<file path="src/rtl/muldiv_pkg.sv">
`default_nettype none
// ============================================================================
// Module      : muldiv_pkg
// Description : Shared constants for the multiply/divide unit: instruction
//               decode values, func3 operation encodings and FSM states.
// Revision    : 1.0 - initial release
// ============================================================================
package muldiv_pkg;

    // Instruction decode values that select the multiply/divide unit
    localparam logic [6:0] c_OPCODE_OP    = 7'b0110011;
    localparam logic [6:0] c_FUNC7_MULDIV = 7'b0000001;

    // func3 operation encodings
    localparam logic [2:0] c_F3_MUL    = 3'b000;
    localparam logic [2:0] c_F3_MULH   = 3'b001;
    localparam logic [2:0] c_F3_MULHSU = 3'b010;
    localparam logic [2:0] c_F3_MULHU  = 3'b011;
    localparam logic [2:0] c_F3_DIV    = 3'b100;
    localparam logic [2:0] c_F3_DIVU   = 3'b101;
    localparam logic [2:0] c_F3_REM    = 3'b110;
    localparam logic [2:0] c_F3_REMU   = 3'b111;

    // Control FSM states
    typedef enum logic [1:0] {
        ST_IDLE = 2'd0,
        ST_CALC = 2'd1,
        ST_FIX  = 2'd2,
        ST_DONE = 2'd3
    } state_t;

endpackage
`default_nettype wire

</file>
<file path="src/rtl/muldiv_unit.sv">
`default_nettype none
// ============================================================================
// Module      : muldiv_unit
// Description : Iterative integer multiply/divide unit. Multiplies by XLEN
//               shift-add steps and divides by XLEN restoring steps, both on
//               operand magnitudes, then applies sign correction in FIX.
//               Divide-by-zero and signed overflow complete in one edge.
// Ports       : clk, rst (async, active-high)
//               start, instruction_opcode, func7, func3, rs1, rs2 - request
//               busy   - operation in progress, new starts ignored
//               done   - one-cycle completion pulse
//               result - last completed result, held until next completion
// Revision    : 1.0 - initial release
// ============================================================================
module muldiv_unit
    import muldiv_pkg::*;
#(
    parameter int XLEN = 32
) (
    input  logic            clk,
    input  logic            rst,
    input  logic            start,
    input  logic [6:0]      instruction_opcode,
    input  logic [6:0]      func7,
    input  logic [2:0]      func3,
    input  logic [XLEN-1:0] rs1,
    input  logic [XLEN-1:0] rs2,
    output logic            busy,
    output logic            done,
    output logic [XLEN-1:0] result
);

    localparam int              c_CW        = $clog2(XLEN) + 1;
    localparam logic [c_CW-1:0] c_LAST_ITER = c_CW'(XLEN - 1);
    localparam logic [c_CW-1:0] c_ONE       = c_CW'(1);
    localparam logic [XLEN-1:0] c_MIN_NEG   = {1'b1, {(XLEN-1){1'b0}}};

    state_t            r_state;
    state_t            w_state_nxt;
    logic [c_CW-1:0]   r_cnt;
    logic [2:0]        r_func3;
    logic              r_neg_q;   // negate product / quotient in FIX
    logic              r_neg_r;   // negate remainder in FIX
    logic [XLEN-1:0]   r_hi;      // product high half / partial remainder
    logic [XLEN-1:0]   r_lo;      // multiplier -> product low half / dividend -> quotient
    logic [XLEN-1:0]   r_opb;     // multiplicand / divisor magnitude

    // ------------------------------------------------------------------
    // Request decode
    // ------------------------------------------------------------------
    logic            w_can_accept;
    logic            w_accept;
    logic            w_is_div;
    logic            w_rs1_signed;
    logic            w_rs2_signed;
    logic            w_rs1_neg;
    logic            w_rs2_neg;
    logic [XLEN-1:0] w_rs1_mag;
    logic [XLEN-1:0] w_rs2_mag;
    logic            w_div_zero;
    logic            w_div_ovf;
    logic            w_special;
    logic [XLEN-1:0] w_special_res;

    // Acceptance looks at the state directly rather than at busy so the
    // FSM output block and the accept decode do not form a false loop.
    assign w_can_accept = (r_state == ST_IDLE) || (r_state == ST_DONE);
    assign w_accept     = start && w_can_accept
                       && (instruction_opcode == c_OPCODE_OP)
                       && (func7 == c_FUNC7_MULDIV);

    assign w_is_div     = func3[2];
    assign w_rs1_signed = (func3 == c_F3_MULH) || (func3 == c_F3_MULHSU)
                       || (func3 == c_F3_DIV)  || (func3 == c_F3_REM);
    assign w_rs2_signed = (func3 == c_F3_MULH) || (func3 == c_F3_DIV)
                       || (func3 == c_F3_REM);
    assign w_rs1_neg    = w_rs1_signed && rs1[XLEN-1];
    assign w_rs2_neg    = w_rs2_signed && rs2[XLEN-1];
    // The most negative value maps onto 2^(XLEN-1), which still fits unsigned.
    assign w_rs1_mag    = w_rs1_neg ? -rs1 : rs1;
    assign w_rs2_mag    = w_rs2_neg ? -rs2 : rs2;

    assign w_div_zero   = w_is_div && (rs2 == '0);
    assign w_div_ovf    = ((func3 == c_F3_DIV) || (func3 == c_F3_REM))
                       && (rs1 == c_MIN_NEG) && (rs2 == '1);
    assign w_special    = w_div_zero || w_div_ovf;

    // func3[1] distinguishes remainder forms from quotient forms.
    always_comb begin
        w_special_res = '0;
        if (w_div_zero) begin
            w_special_res = func3[1] ? rs1 : '1;
        end else if (w_div_ovf) begin
            w_special_res = func3[1] ? '0 : rs1;
        end
    end

    // ------------------------------------------------------------------
    // FSM
    // ------------------------------------------------------------------
    always_ff @(posedge clk or posedge rst) begin
        if (rst) begin
            r_state <= ST_IDLE;
        end else begin
            r_state <= w_state_nxt;
        end
    end

    always_comb begin
        w_state_nxt = r_state;
        busy        = 1'b0;
        done        = 1'b0;
        case (r_state)
            ST_IDLE: begin
                if (w_accept) begin
                    w_state_nxt = w_special ? ST_DONE : ST_CALC;
                end
            end
            ST_CALC: begin
                busy = 1'b1;
                if (r_cnt == c_LAST_ITER) begin
                    w_state_nxt = ST_FIX;
                end
            end
            ST_FIX: begin
                busy        = 1'b1;
                w_state_nxt = ST_DONE;
            end
            ST_DONE: begin
                done = 1'b1;
                if (w_accept) begin
                    w_state_nxt = w_special ? ST_DONE : ST_CALC;
                end else begin
                    w_state_nxt = ST_IDLE;
                end
            end
            default: w_state_nxt = ST_IDLE;
        endcase
    end

    // ------------------------------------------------------------------
    // Iteration step (one shift-add or one restoring-divide step)
    // ------------------------------------------------------------------
    logic [XLEN:0]   w_mul_sum;
    logic [XLEN:0]   w_div_shift;
    logic [XLEN:0]   w_div_diff;
    logic [XLEN-1:0] w_hi_step;
    logic [XLEN-1:0] w_lo_step;

    always_comb begin
        w_mul_sum   = {1'b0, r_hi} + (r_lo[0] ? {1'b0, r_opb} : '0);
        w_div_shift = {r_hi, r_lo[XLEN-1]};
        w_div_diff  = w_div_shift - {1'b0, r_opb};
        w_hi_step   = r_hi;
        w_lo_step   = r_lo;
        if (r_func3[2]) begin
            // Partial remainder stays below the divisor, so the dropped top
            // bit is always zero on whichever path is kept.
            if (!w_div_diff[XLEN]) begin
                w_hi_step = w_div_diff[XLEN-1:0];
                w_lo_step = {r_lo[XLEN-2:0], 1'b1};
            end else begin
                w_hi_step = w_div_shift[XLEN-1:0];
                w_lo_step = {r_lo[XLEN-2:0], 1'b0};
            end
        end else begin
            // {r_hi, r_lo} shifts right one bit; carry enters r_hi's MSB.
            w_hi_step = w_mul_sum[XLEN:1];
            w_lo_step = {w_mul_sum[0], r_lo[XLEN-1:1]};
        end
    end

    // ------------------------------------------------------------------
    // Sign correction and result selection (used in FIX)
    // ------------------------------------------------------------------
    logic [2*XLEN-1:0] w_prod_fix;
    logic [XLEN-1:0]   w_quo_fix;
    logic [XLEN-1:0]   w_rem_fix;
    logic [XLEN-1:0]   w_fix_res;

    always_comb begin
        w_prod_fix = r_neg_q ? -{r_hi, r_lo} : {r_hi, r_lo};
        w_quo_fix  = r_neg_q ? -r_lo : r_lo;
        w_rem_fix  = r_neg_r ? -r_hi : r_hi;
        case (r_func3)
            c_F3_MUL:               w_fix_res = w_prod_fix[XLEN-1:0];
            c_F3_DIV,  c_F3_DIVU:   w_fix_res = w_quo_fix;
            c_F3_REM,  c_F3_REMU:   w_fix_res = w_rem_fix;
            default:                w_fix_res = w_prod_fix[2*XLEN-1:XLEN];
        endcase
    end

    // ------------------------------------------------------------------
    // Datapath registers
    // ------------------------------------------------------------------
    always_ff @(posedge clk or posedge rst) begin
        if (rst) begin
            r_cnt   <= '0;
            r_func3 <= '0;
            r_neg_q <= 1'b0;
            r_neg_r <= 1'b0;
            r_hi    <= '0;
            r_lo    <= '0;
            r_opb   <= '0;
            result  <= '0;
        end else begin
            if (w_accept) begin
                r_cnt   <= '0;
                r_func3 <= func3;
                r_neg_q <= w_rs1_neg ^ w_rs2_neg;
                r_neg_r <= w_rs1_neg;
                r_hi    <= '0;
                r_lo    <= w_rs1_mag;
                r_opb   <= w_rs2_mag;
                if (w_special) begin
                    result <= w_special_res;
                end
            end else if (r_state == ST_CALC) begin
                r_cnt <= r_cnt + c_ONE;
                r_hi  <= w_hi_step;
                r_lo  <= w_lo_step;
            end else if (r_state == ST_FIX) begin
                result <= w_fix_res;
            end
        end
    end

endmodule
`default_nettype wire
</file>
<file path="config.mk">
export PLATFORM = ihp-sg13g2
export DESIGN_NAME = muldiv_unit
export DESIGN_NICKNAME = d
export VERILOG_FILES = /design/src/rtl/muldiv_pkg.sv /design/src/rtl/muldiv_unit.sv
export SDC_FILE = /design/constraint.sdc
export NUM_CORES = 1
export LEC_CHECK = 0
export BUFFER_PORTS_ARGS = -buffer_cell sg13g2_buf_4
export CAP_MARGIN = 20
export CORE_MARGIN = 20
export CORE_UTILIZATION = 65
export CTS_BUF_LIST = sg13g2_buf_16
export DETAILED_ROUTE_END_ITERATION = 12
export GPL_TIMING_DRIVEN = 1
export PLACE_DENSITY = 0.84
export SYNTH_ARGS = -nofsm -noshare
export SYNTH_HDL_FRONTEND = slang
export SYNTH_SLANG_ARGS = --single-unit
</file>
<file path="constraint.sdc">
create_clock -name clk -period 7.9 [get_ports clk]
set_input_delay 1.185 -clock clk [delete_from_list [all_inputs] [get_ports clk]]
set_output_delay 1.185 -clock clk [all_outputs]
set_load 0.02 [all_outputs]
</file>
==> run_results.csv, run 1 <==
group,metric,value,unit
timing,finalWorstSetupSlack,3.63,ns
power_and_ir_drop,combPwrFrac,0.386,
synthesis,syn_area,28000,um2
global_routing,use_metal3,0.251,
routing,drt_iter0_drc,1708,
timing,max_clock_freq,234,MHz
timing,slew_violations,0,
routing,wirelength,74300,um
status,status,"finished with violations",
clocking,tritoncts,"done",
synthesis,synth_cell_types,36,
routing,metal2_length,32300,um
setup_path,slowest_stage,"nand4_1",
setup_path,crit_type,"in -> reg",
timing,setup_viol,0,
setup_path,cp-start-kind,"primary input",
clocking,clkSinkCount,141,
clocking,htree_num_levels,5,
worst_hold_path,hp-class,"reg -> reg",
setup_path,critPathBufInv,4,
timing,rsz0062_at_grt,"false",
floorplanning,tap-cell-count,0,
timing,period_needed,4.27,ns
setup_path,cp-end-kind,"register",
worst_hold_path,whs_path_depth,2,
global_routing,grt.busiest_layer,"Metal2",
routing,ant_nets,0,
place,place_congestion,0.578,
synthesis,synth_fp_nets,2394,
global_routing,antenna_found_initial,0,
power_and_ir_drop,p_per_area,148,nW/um2
clocking,cts_resized,0,
finish,final_util,0.731,
global_routing,grt_max_degree,17,
setup_path,crit_path_max_incr_delay,0.47,ns
finish,mostFrequentLayoutCells,"o21ai_1, buf_1, nand2_1",
floorplanning,rows,54,
clocking,cts_buffer_depth,3,
finish,mostFrequentLayoutCell,"o21ai_1",
timing,finalClockSkew,0.0169,ns
clocking,clk_pin_slew,0.02,ns
setup_path,endpoint,"result[30]",
timing,hold_violations,0,
setup_path,r2r_cells,17,
synthesis,avgSynthCellArea,12.1,um2
clocking,cts_setup_buffers,0,
floorplanning,ioPinCount,118,
timing,tightest_slew,0.696,ns
setup_path,path_cells,"buf_4, nor4_2, and4_1, nand4_1, nor4_2, nand4_1, nor4_2, nand4_1, nor4_2, a21oi_2, nand2b_2, and2_2, buf_1, buf_1, buf_1, a21o_1",
routing,routed-wl-metal3,33300,um
place,hpwl,58000,um
setup_path,rr_startpoint,"r_lo[31]",
clocking,holdBufCountCts,0,
power_and_ir_drop,p_leak,920,nW
global_routing,grt_pass1_vias,16500,
finish,area_delta_synth_final,10.5,%
setup_path,cp.depth,16,
setup_path,rrSetupSlack,4.33,ns
global_routing,groute.usage.overall,0.157,
floorplanning,core,42300,um2
timing,drv_fanout,1,
finish,nNetsFinal,2465,
synthesis,synth_seq_cells,141,
global_routing,grt_util_metal4,0.0116,
setup_path,crit_family,"simple AND/OR/NAND/NOR gates",
power_and_ir_drop,switching_share,0.365,
floorplanning,dieHeight,248,um
setup_path,timing.rr.end,"r_hi[1]",
power_and_ir_drop,p_clk_frac,0.274,
global_routing,gr-total-overflow,0,
routing,routed_via_density,7.38,
routing,drc_errors,0,
global_routing,grt_pass1_wl,114000,um
synthesis,ys_seq_area_frac,0.247,
power_and_ir_drop,power,4.57,mW
flow_run,cap_violations,0,
timing,hold_slack,0.292,ns
clocking,cts-root-buf,"buf_16",
power_and_ir_drop,intPower,2.90,mW
clocking,clk_latency,0.30,ns
routing,dr.pass1.iters,5,
clocking,cts_buffers,49,
floorplanning,die-area,61300,um2
global_routing,use_metal2,0.376,
timing,fin_setup_tns,0,ns
power_and_ir_drop,p_sw,1.67,mW
finish,diodes,0,
setup_path,cp_max_fo,8,
finish,drive_above_1_share,0.0765,
routing,routed-wl-metal4,8010,um
place,io_buffers,117,
setup_path,crit_path_start,"rs2[0]",
worst_hold_path,hold_start,"r_opb[22]",
power_and_ir_drop,seq_power_share,0.341,
setup_path,cp.arrival,4.44,ns
routing,routed-via-count,17600,
floorplanning,initial_core_util,0.662,
synthesis,synth_warnings,1,
setup_path,worst_ep_required_time,8.08,ns
power_and_ir_drop,peakVddDrop,2.45,mV
status,violations,"fanout limit",
timing,fin_crit_sh,0.540,
setup_path,cpMostUsedCell,"nor4_2",
place,dp_slack,3.42,ns
synthesis,synthCells,2310,
routing,routedWlPerCell,31.1,um
timing,slew_headroom,0.722,
floorplanning,die_w,248,um
-- metal layers --
layer / vias to the layer above / share of wire
Metal1: 8157 / -
Metal2: 8143 / 0.43
Metal3: 1278 / 0.45
Metal4: 68 / 0.11
Metal5: - / 0.0089
-- cell usage after synthesis --
cell type / n / area (um2)
and2_1: 54 / 490
a21o_1: 32 / 406
buf_2: 36 / 327
nor4_2: 10 / 218
a21oi_2: 1 / 14.5
nand2b_1: 61 / 553
xor2_1: 54 / 784
buf_4: 15 / 218
or3_1: 21 / 267
nand4_1: 48 / 523
mux2_1: 12 / 218
a22oi_1: 90 / 976
or4_1: 35 / 508
nor3_2: 2 / 32.7
buf_16: 2 / 90.7
and2_2: 1 / 10.9
and3_1: 10 / 127
nand2_2: 2 / 21.8
nand3_1: 89 / 807
and4_1: 9 / 131
inv_1: 86 / 468
buf_1: 273 / 1980
dfrbpq_1: 141 / 6910
nor3_1: 56 / 508
a21oi_1: 136 / 1230
nand2b_2: 1 / 14.5
a221oi_1: 66 / 958
nand2_1: 229 / 1660
buf_8: 6 / 142
or2_1: 26 / 236
nand3b_1: 19 / 241
nor2b_1: 33 / 299
nor2_1: 184 / 1340
nor4_1: 19 / 207
o21ai_1: 269 / 2440
xnor2_1: 182 / 2640
-- worst min-delay path, cell delays in order, from the launching register on --
cell	delay (ns)
dfrbpq_1	0.17
nand2_1	0.04
o21ai_1	0.04
-- through the flow --
stage | cell area (um2) | std cells
floorplan | 28000 | 2310
global placement | 28600 | 2330
detailed placement | 28600 | 2330
CTS | 30900 | 2392
global route | 30900 | 2392
finish | 30900 | 2392
-- area by class of cell --
class                      instances  area (um2)
clock inverter                    13        70.8
fill                            1988       11400
multi-input combinational       1751       17900
clock buffer                      49        2220
inverter                          86         468
sequential                       141        6910
timing repair buffer             352        3400
-- registers in the layout (all words and copies together), names as in the netlist --
register  count
r_neg_r       1
r_hi         32
r_neg_q       1
r_lo         32
r_state       2
r_opb        32
r_cnt         6
r_func3       3
result       32
-- power groups by stage --
stage / registers [mW] / clock network, mW / logic [mW]
after floorplan: 1.41 / 0 / 1.34
after global placement: 1.54 / 0 / 1.63
after detailed placement: 1.55 / 0 / 1.69
after CTS: 1.55 / 1.24 / 1.72
after global routing: 1.58 / 1.28 / 1.90
final: 1.56 / 1.25 / 1.76
-- logic make-up after synthesis --
kind of cell	synth area share
and+or+nand+nor	0.293
muxes	0.00778
xor gates and xnor gates	0.122
DFF	0.247
buffers and inverters	0.115
AOI/OAI and AO/OA	0.215
-- worst min path at each step --
stage	endpoint	slack [ns]
final	r_opb[22]	0.29
after global routing	r_opb[22]	0.32
after CTS	r_opb[22]	0.29
after detailed placement	r_opb[22]	0.29
after global placement	r_opb[22]	0.28
after floorplan	r_cnt[5]	0.30
Power figures use the tool's default switching activity.
==> inputs of run 2 (changes only) <==
Settings changed: CORE_UTILIZATION 65 to 57, PLACE_DENSITY 0.84 to 0.78.
Clock period 7.9 ns to 3.9 ns, I/O delays scaled along.
==> run 2 against run 1 <==
Compared with the run above: the run still ends with fanout limit unresolved; critical path depth increased by 1; flip-flop and latch count stayed put; register-to-register slack got worse by 3.8 ns; critical endpoint is now result[27].
==> run_results.csv, run 2 (synthesis results as in run 1) <==
group,metric,value,unit
routing,routedWlPerCell,30.6,um
place,io_buffers,117,
clocking,clk_pin_slew,0.02,ns
clocking,cts-root-buf,"buf_16",
place,place_congestion,0.578,
timing,finalWorstSetupSlack,0.519,ns
global_routing,gr-total-overflow,0,
timing,max_clock_freq,296,MHz
worst_hold_path,hp-class,"reg -> reg",
timing,period_needed,3.38,ns
worst_hold_path,whs_path_depth,2,
timing,fin_crit_sh,0.867,
floorplanning,initial_core_util,0.587,
floorplanning,dieHeight,262,um
timing,fin_setup_tns,0,ns
clocking,cts_resized,0,
power_and_ir_drop,p_per_area,296,nW/um2
clocking,tritoncts,"done",
clocking,holdBufCountCts,0,
clocking,cts_setup_buffers,0,
routing,drt_iter0_drc,1433,
floorplanning,rows,57,
clocking,clk_latency,0.29,ns
setup_path,cp-start-kind,"primary input",
routing,routed-wl-metal3,34300,um
floorplanning,die_w,262,um
global_routing,grt_max_degree,17,
global_routing,grt_pass1_vias,16400,
floorplanning,ioPinCount,118,
floorplanning,tap-cell-count,0,
global_routing,groute.usage.overall,0.139,
timing,tightest_slew,0.823,ns
power_and_ir_drop,p_leak,1240,nW
finish,area_delta_synth_final,10.9,%
timing,finalClockSkew,0.00875,ns
timing,hold_violations,0,
finish,nNetsFinal,2479,
routing,dr.pass1.iters,5,
place,hpwl,58600,um
clocking,cts_buffers,49,
clocking,clkSinkCount,141,
setup_path,worst_ep_required_time,4.07,ns
floorplanning,core,47700,um2
global_routing,antenna_found_initial,0,
timing,slew_violations,0,
timing,setup_viol,0,
finish,drive_above_1_share,0.0769,
setup_path,crit_type,"in -> reg",
finish,nFillCells,2460,
routing,metal2_length,32600,um
clocking,htree_num_levels,5,
routing,wirelength,73500,um
timing,rsz0062_at_grt,"false",
floorplanning,die-area,68500,um2
routing,routed-wl-metal4,6140,um
routing,ant_nets,0,
setup_path,r2r_cells,15,
setup_path,cp-end-kind,"register",
timing,drv_fanout,1,
status,status,"finished with violations",
timing,slew_headroom,0.672,
setup_path,cp_max_fo,7,
place,dp_slack,0.342,ns
global_routing,grt_pass1_wl,113000,um
power_and_ir_drop,peakVddDrop,8.01,mV
routing,routed_via_density,7.09,
status,violations,"fanout limit",
finish,mostFrequentLayoutCell,"o21ai_1",
routing,routed-via-count,17100,
routing,drc_errors,0,
finish,mostFrequentLayoutCells,"o21ai_1, buf_1, nand2_1",
flow_run,cap_violations,0,
clocking,cts_buffer_depth,3,
setup_path,cp.arrival,3.55,ns
finish,diodes,0,
-- run 2: final cells by class --
class,count,area [um2],share of cell area
clock buffers,49,2220,0.0716
multi-input cells,1751,17900,0.576
repair buffers,366,3510,0.113
inverters,86,468,0.0151
clock inverters,13,70.8,0.00228
flip-flops and latches,141,6910,0.222
-- run 2: critical path, stage by stage --
cell      delay (ns)
buf_4           0.07
nor4_2          0.18
and4_1          0.24
nand4_1         0.22
nor4_2          0.18
nand4_1         0.31
nor4_2          0.25
nand4_1         0.15
buf_1           0.19
nor4_2          0.19
a21oi_2         0.07
nand2b_2        0.22
and2_2          0.19
buf_1           0.14
buf_1           0.16
a22oi_1         0.12
o21ai_1         0.06
-- run 2: report_power, final --
group / internal, mW / switching [mW]
registers: 2.68 / 0.459
logic: 1.38 / 2.18
clock network: 1.83 / 0.671
-- run 2: stage by stage --
| step | cells | hold slack, ns | util | area (um2) | total power [mW] |
|---|---|---|---|---|---|
| final | 2406 | 0.281 | 0.651 | 31000 | 9.20 |
| after CTS | 2406 | 0.284 | 0.651 | 31000 | 9.11 |
| after global placement | 2344 | 0.271 | 0.603 | 28800 | 6.48 |
| after detailed placement | 2344 | 0.278 | 0.603 | 28800 | 6.58 |
| after floorplan | 2310 | 0.299 | - | 28000 | 5.57 |
| after global routing | 2406 | 0.292 | 0.651 | 31000 | 9.63 |
-- run 2: per-layer routing --
| metal | up-vias | track usage | share of wire |
|---|---|---|---|
| Metal5 | - | 0.00196 | 0.0067 |
| Metal4 | 32 | 0.00737 | 0.083 |
| Metal3 | 967 | 0.234 | 0.47 |
| Metal2 | 7887 | 0.322 | 0.44 |
| Metal1 | 8176 | - | - |
-- run 2: worst paths after layout --
check	startpoint	to	slack, ns
worst max-delay path	rs2[0]	result[27]	0.52
worst min-delay path	r_opb[22]	r_opb[22]	0.28
worst max register to register	r_lo[1]	result[17]	0.58
worst min register to register	r_opb[22]	r_opb[22]	0.28
max in group asynchronous	rst	r_opb[23]	2.20
min in group asynchronous	rst	result[5]	0.61
==> inputs of run 3 (changes only) <==
Settings changed: CORE_UTILIZATION 57 to 64, PLACE_DENSITY 0.78 to 0.83.
Clock period 3.9 ns to 3.48 ns, I/O delays scaled along.
==> run 3 against run 2 <==
Compared with the run above: the run still ends with fanout limit unresolved; total power rose by 13%; sequential power rose by 12%; via count rose by 4.5%; combinational power rose by 13%; die area fell by 9.3%; cell count rose by 0.29%; hold slack improved by 0.0019 ns; flip-flop and latch count did not move; global-route usage rose by 1.9 points; critical path depth fell by 3; setup slack got worse by 0.25 ns; first-iteration DRC count rose by 29%.
==> run_results.csv, run 3 (synthesis results as in run 1) <==
group,metric,value,unit
timing,tightest_slew,0.814,ns
power_and_ir_drop,p_leak,939,nW
clocking,tritoncts,"done",
floorplanning,core,42600,um2
setup_path,crit_type,"in -> reg",
power_and_ir_drop,switching_share,0.365,
routing,wirelength,75100,um
power_and_ir_drop,peakVddDrop,5.59,mV
global_routing,antenna_found_initial,0,
timing,finalClockSkew,0.0197,ns
timing,max_clock_freq,311,MHz
place,place_area,28800,um2
setup_path,cp.arrival,3.36,ns
timing,slew_violations,0,
setup_path,rr_startpoint,"r_lo[1]",
place,dp_slack,0.108,ns
floorplanning,die-area,62100,um2
global_routing,gr-total-overflow,0,
power_and_ir_drop,power,10.4,mW
worst_hold_path,hold_start,"r_opb[29]",
power_and_ir_drop,p_clk_frac,0.274,
place,place_congestion,0.584,
finish,nFillCells,1960,
floorplanning,rows,54,
finish,nNetsFinal,2486,
timing,finalWorstSetupSlack,0.269,ns
setup_path,cp-start-kind,"primary input",
setup_path,path_cells,"buf_4, nor4_2, and4_1, nand4_1, nor4_2, nand4_1, nor4_2, nand4_1, buf_1, nor4_1, and2_1, buf_1, a22oi_1, o21ai_1",
routing,metal2_length,32300,um
clocking,clk_pin_slew,0.02,ns
setup_path,crit_path_max_incr_delay,0.35,ns
floorplanning,die_w,249,um
timing,drv_fanout,1,
finish,drive_above_1_share,0.0783,
timing,rsz0062_at_grt,"false",
worst_hold_path,hp-class,"reg -> reg",
clocking,cts_setup_buffers,0,
clocking,htree_num_levels,5,
routing,drc_errors,0,
global_routing,grt_pass1_wl,115000,um
place,io_buffers,117,
clocking,cts-root-buf,"buf_16",
routing,routedWlPerCell,31.1,um
timing,slew_headroom,0.676,
clocking,cts_buffer_depth,3,
status,violations,"fanout limit",
routing,dr.pass1.iters,5,
finish,mostFrequentLayoutCells,"o21ai_1, buf_1, nand2_1",
power_and_ir_drop,seq_power_share,0.338,
clocking,cts_buffers,49,
timing,period_needed,3.21,ns
floorplanning,ioPinCount,118,
clocking,clk_latency,0.30,ns
finish,diodes,0,
routing,ant_nets,0,
timing,setup_viol,0,
floorplanning,initial_core_util,0.657,
floorplanning,dieHeight,249,um
power_and_ir_drop,p_sw,3.80,mW
routing,routed-wl-metal3,33800,um
routing,routed-via-count,17800,
flow_run,cap_violations,0,
power_and_ir_drop,combPwrFrac,0.388,
finish,register_area,6910,um2
timing,fin_setup_tns,0,ns
floorplanning,tap-cell-count,0,
setup_path,slowest_stage,"nor4_1",
routing,routed_via_density,7.39,
setup_path,cp_max_fo,8,
finish,multi_input_area,17900,um2
clocking,clkSinkCount,141,
routing,drt_iter0_drc,1845,
place,hpwl,58500,um
setup_path,worst_ep_required_time,3.63,ns
timing,hold_violations,0,
timing,fin_crit_sh,0.923,
power_and_ir_drop,intPower,6.61,mW
global_routing,grt_pass1_vias,16400,
finish,mostFrequentLayoutCell,"o21ai_1",
setup_path,cp-end-kind,"register",
setup_path,crit_path_start,"rs2[0]",
routing,routed-wl-metal4,8060,um
finish,final_area,31100,um2
global_routing,groute.usage.overall,0.158,
global_routing,grt_max_degree,17,
status,status,"finished with violations",
power_and_ir_drop,p_per_area,335,nW/um2
finish,area_delta_synth_final,11.2,%
clocking,holdBufCountCts,0,
clocking,cts_resized,0,
run 3: changes by cell type in the layout (fill, tap and decap cells not counted), sizes merged:
cell  delta
buf      +7
run 3: power groups by stage:
stage	registers (mW)	logic [mW]	clock network (mW)
after CTS	3.50	3.94	2.83
final	3.52	4.04	2.85
after global placement	3.50	3.76	0
after global routing	3.57	4.38	2.92
after detailed placement	3.51	3.88	0
after floorplan	3.21	3.03	0
run 3: layout make-up:
class	count	share of cell area
Inverter	86	0.0150
Sequential cell	141	0.222
Timing Repair Buffer	373	0.115
Clock inverter	13	0.00227
Clock buffer	49	0.0714
Multi-Input combinational cell	1751	0.574
run 3: metal layers:
metal | vias to the layer above | share of wire | GRT usage
Metal1 | 8187 | - | -
Metal2 | 8239 | 0.43 | 0.380
Metal3 | 1341 | 0.45 | 0.254
Metal4 | 62 | 0.11 | 0.00975
Metal5 | - | 0.013 | 0.00369
run 3: worst max-delay path, delay by kind of cell:
family                 cells  cell delay (ns)
AND/OR/NAND/NOR            9             2.07
buffers and inverters      3             0.50
AO/OA/AOI/OAI              2             0.26
run 3: worst paths after layout:
check / endpoint / slack [ns] / cells past startpoint
setup / recovery: result[8] / 0.27 / 14
hold / removal: r_opb[29] / 0.28 / 2
setup reg to reg: result[10] / 0.29 / 14
hold reg to reg: r_opb[29] / 0.28 / 2
max in group asynchronous: r_lo[21] / 2.07 / 5
min in group asynchronous: r_neg_q / 0.63 / 2
run 3: stage by stage:
step                utilization  hold WS (ns)  std cells
floorplan                     -         0.299       2310
global placement          0.676         0.273       2351
detailed placement        0.676         0.281       2351
CTS                       0.730         0.287       2413
global route              0.730         0.298       2413
finish                    0.730         0.283       2413
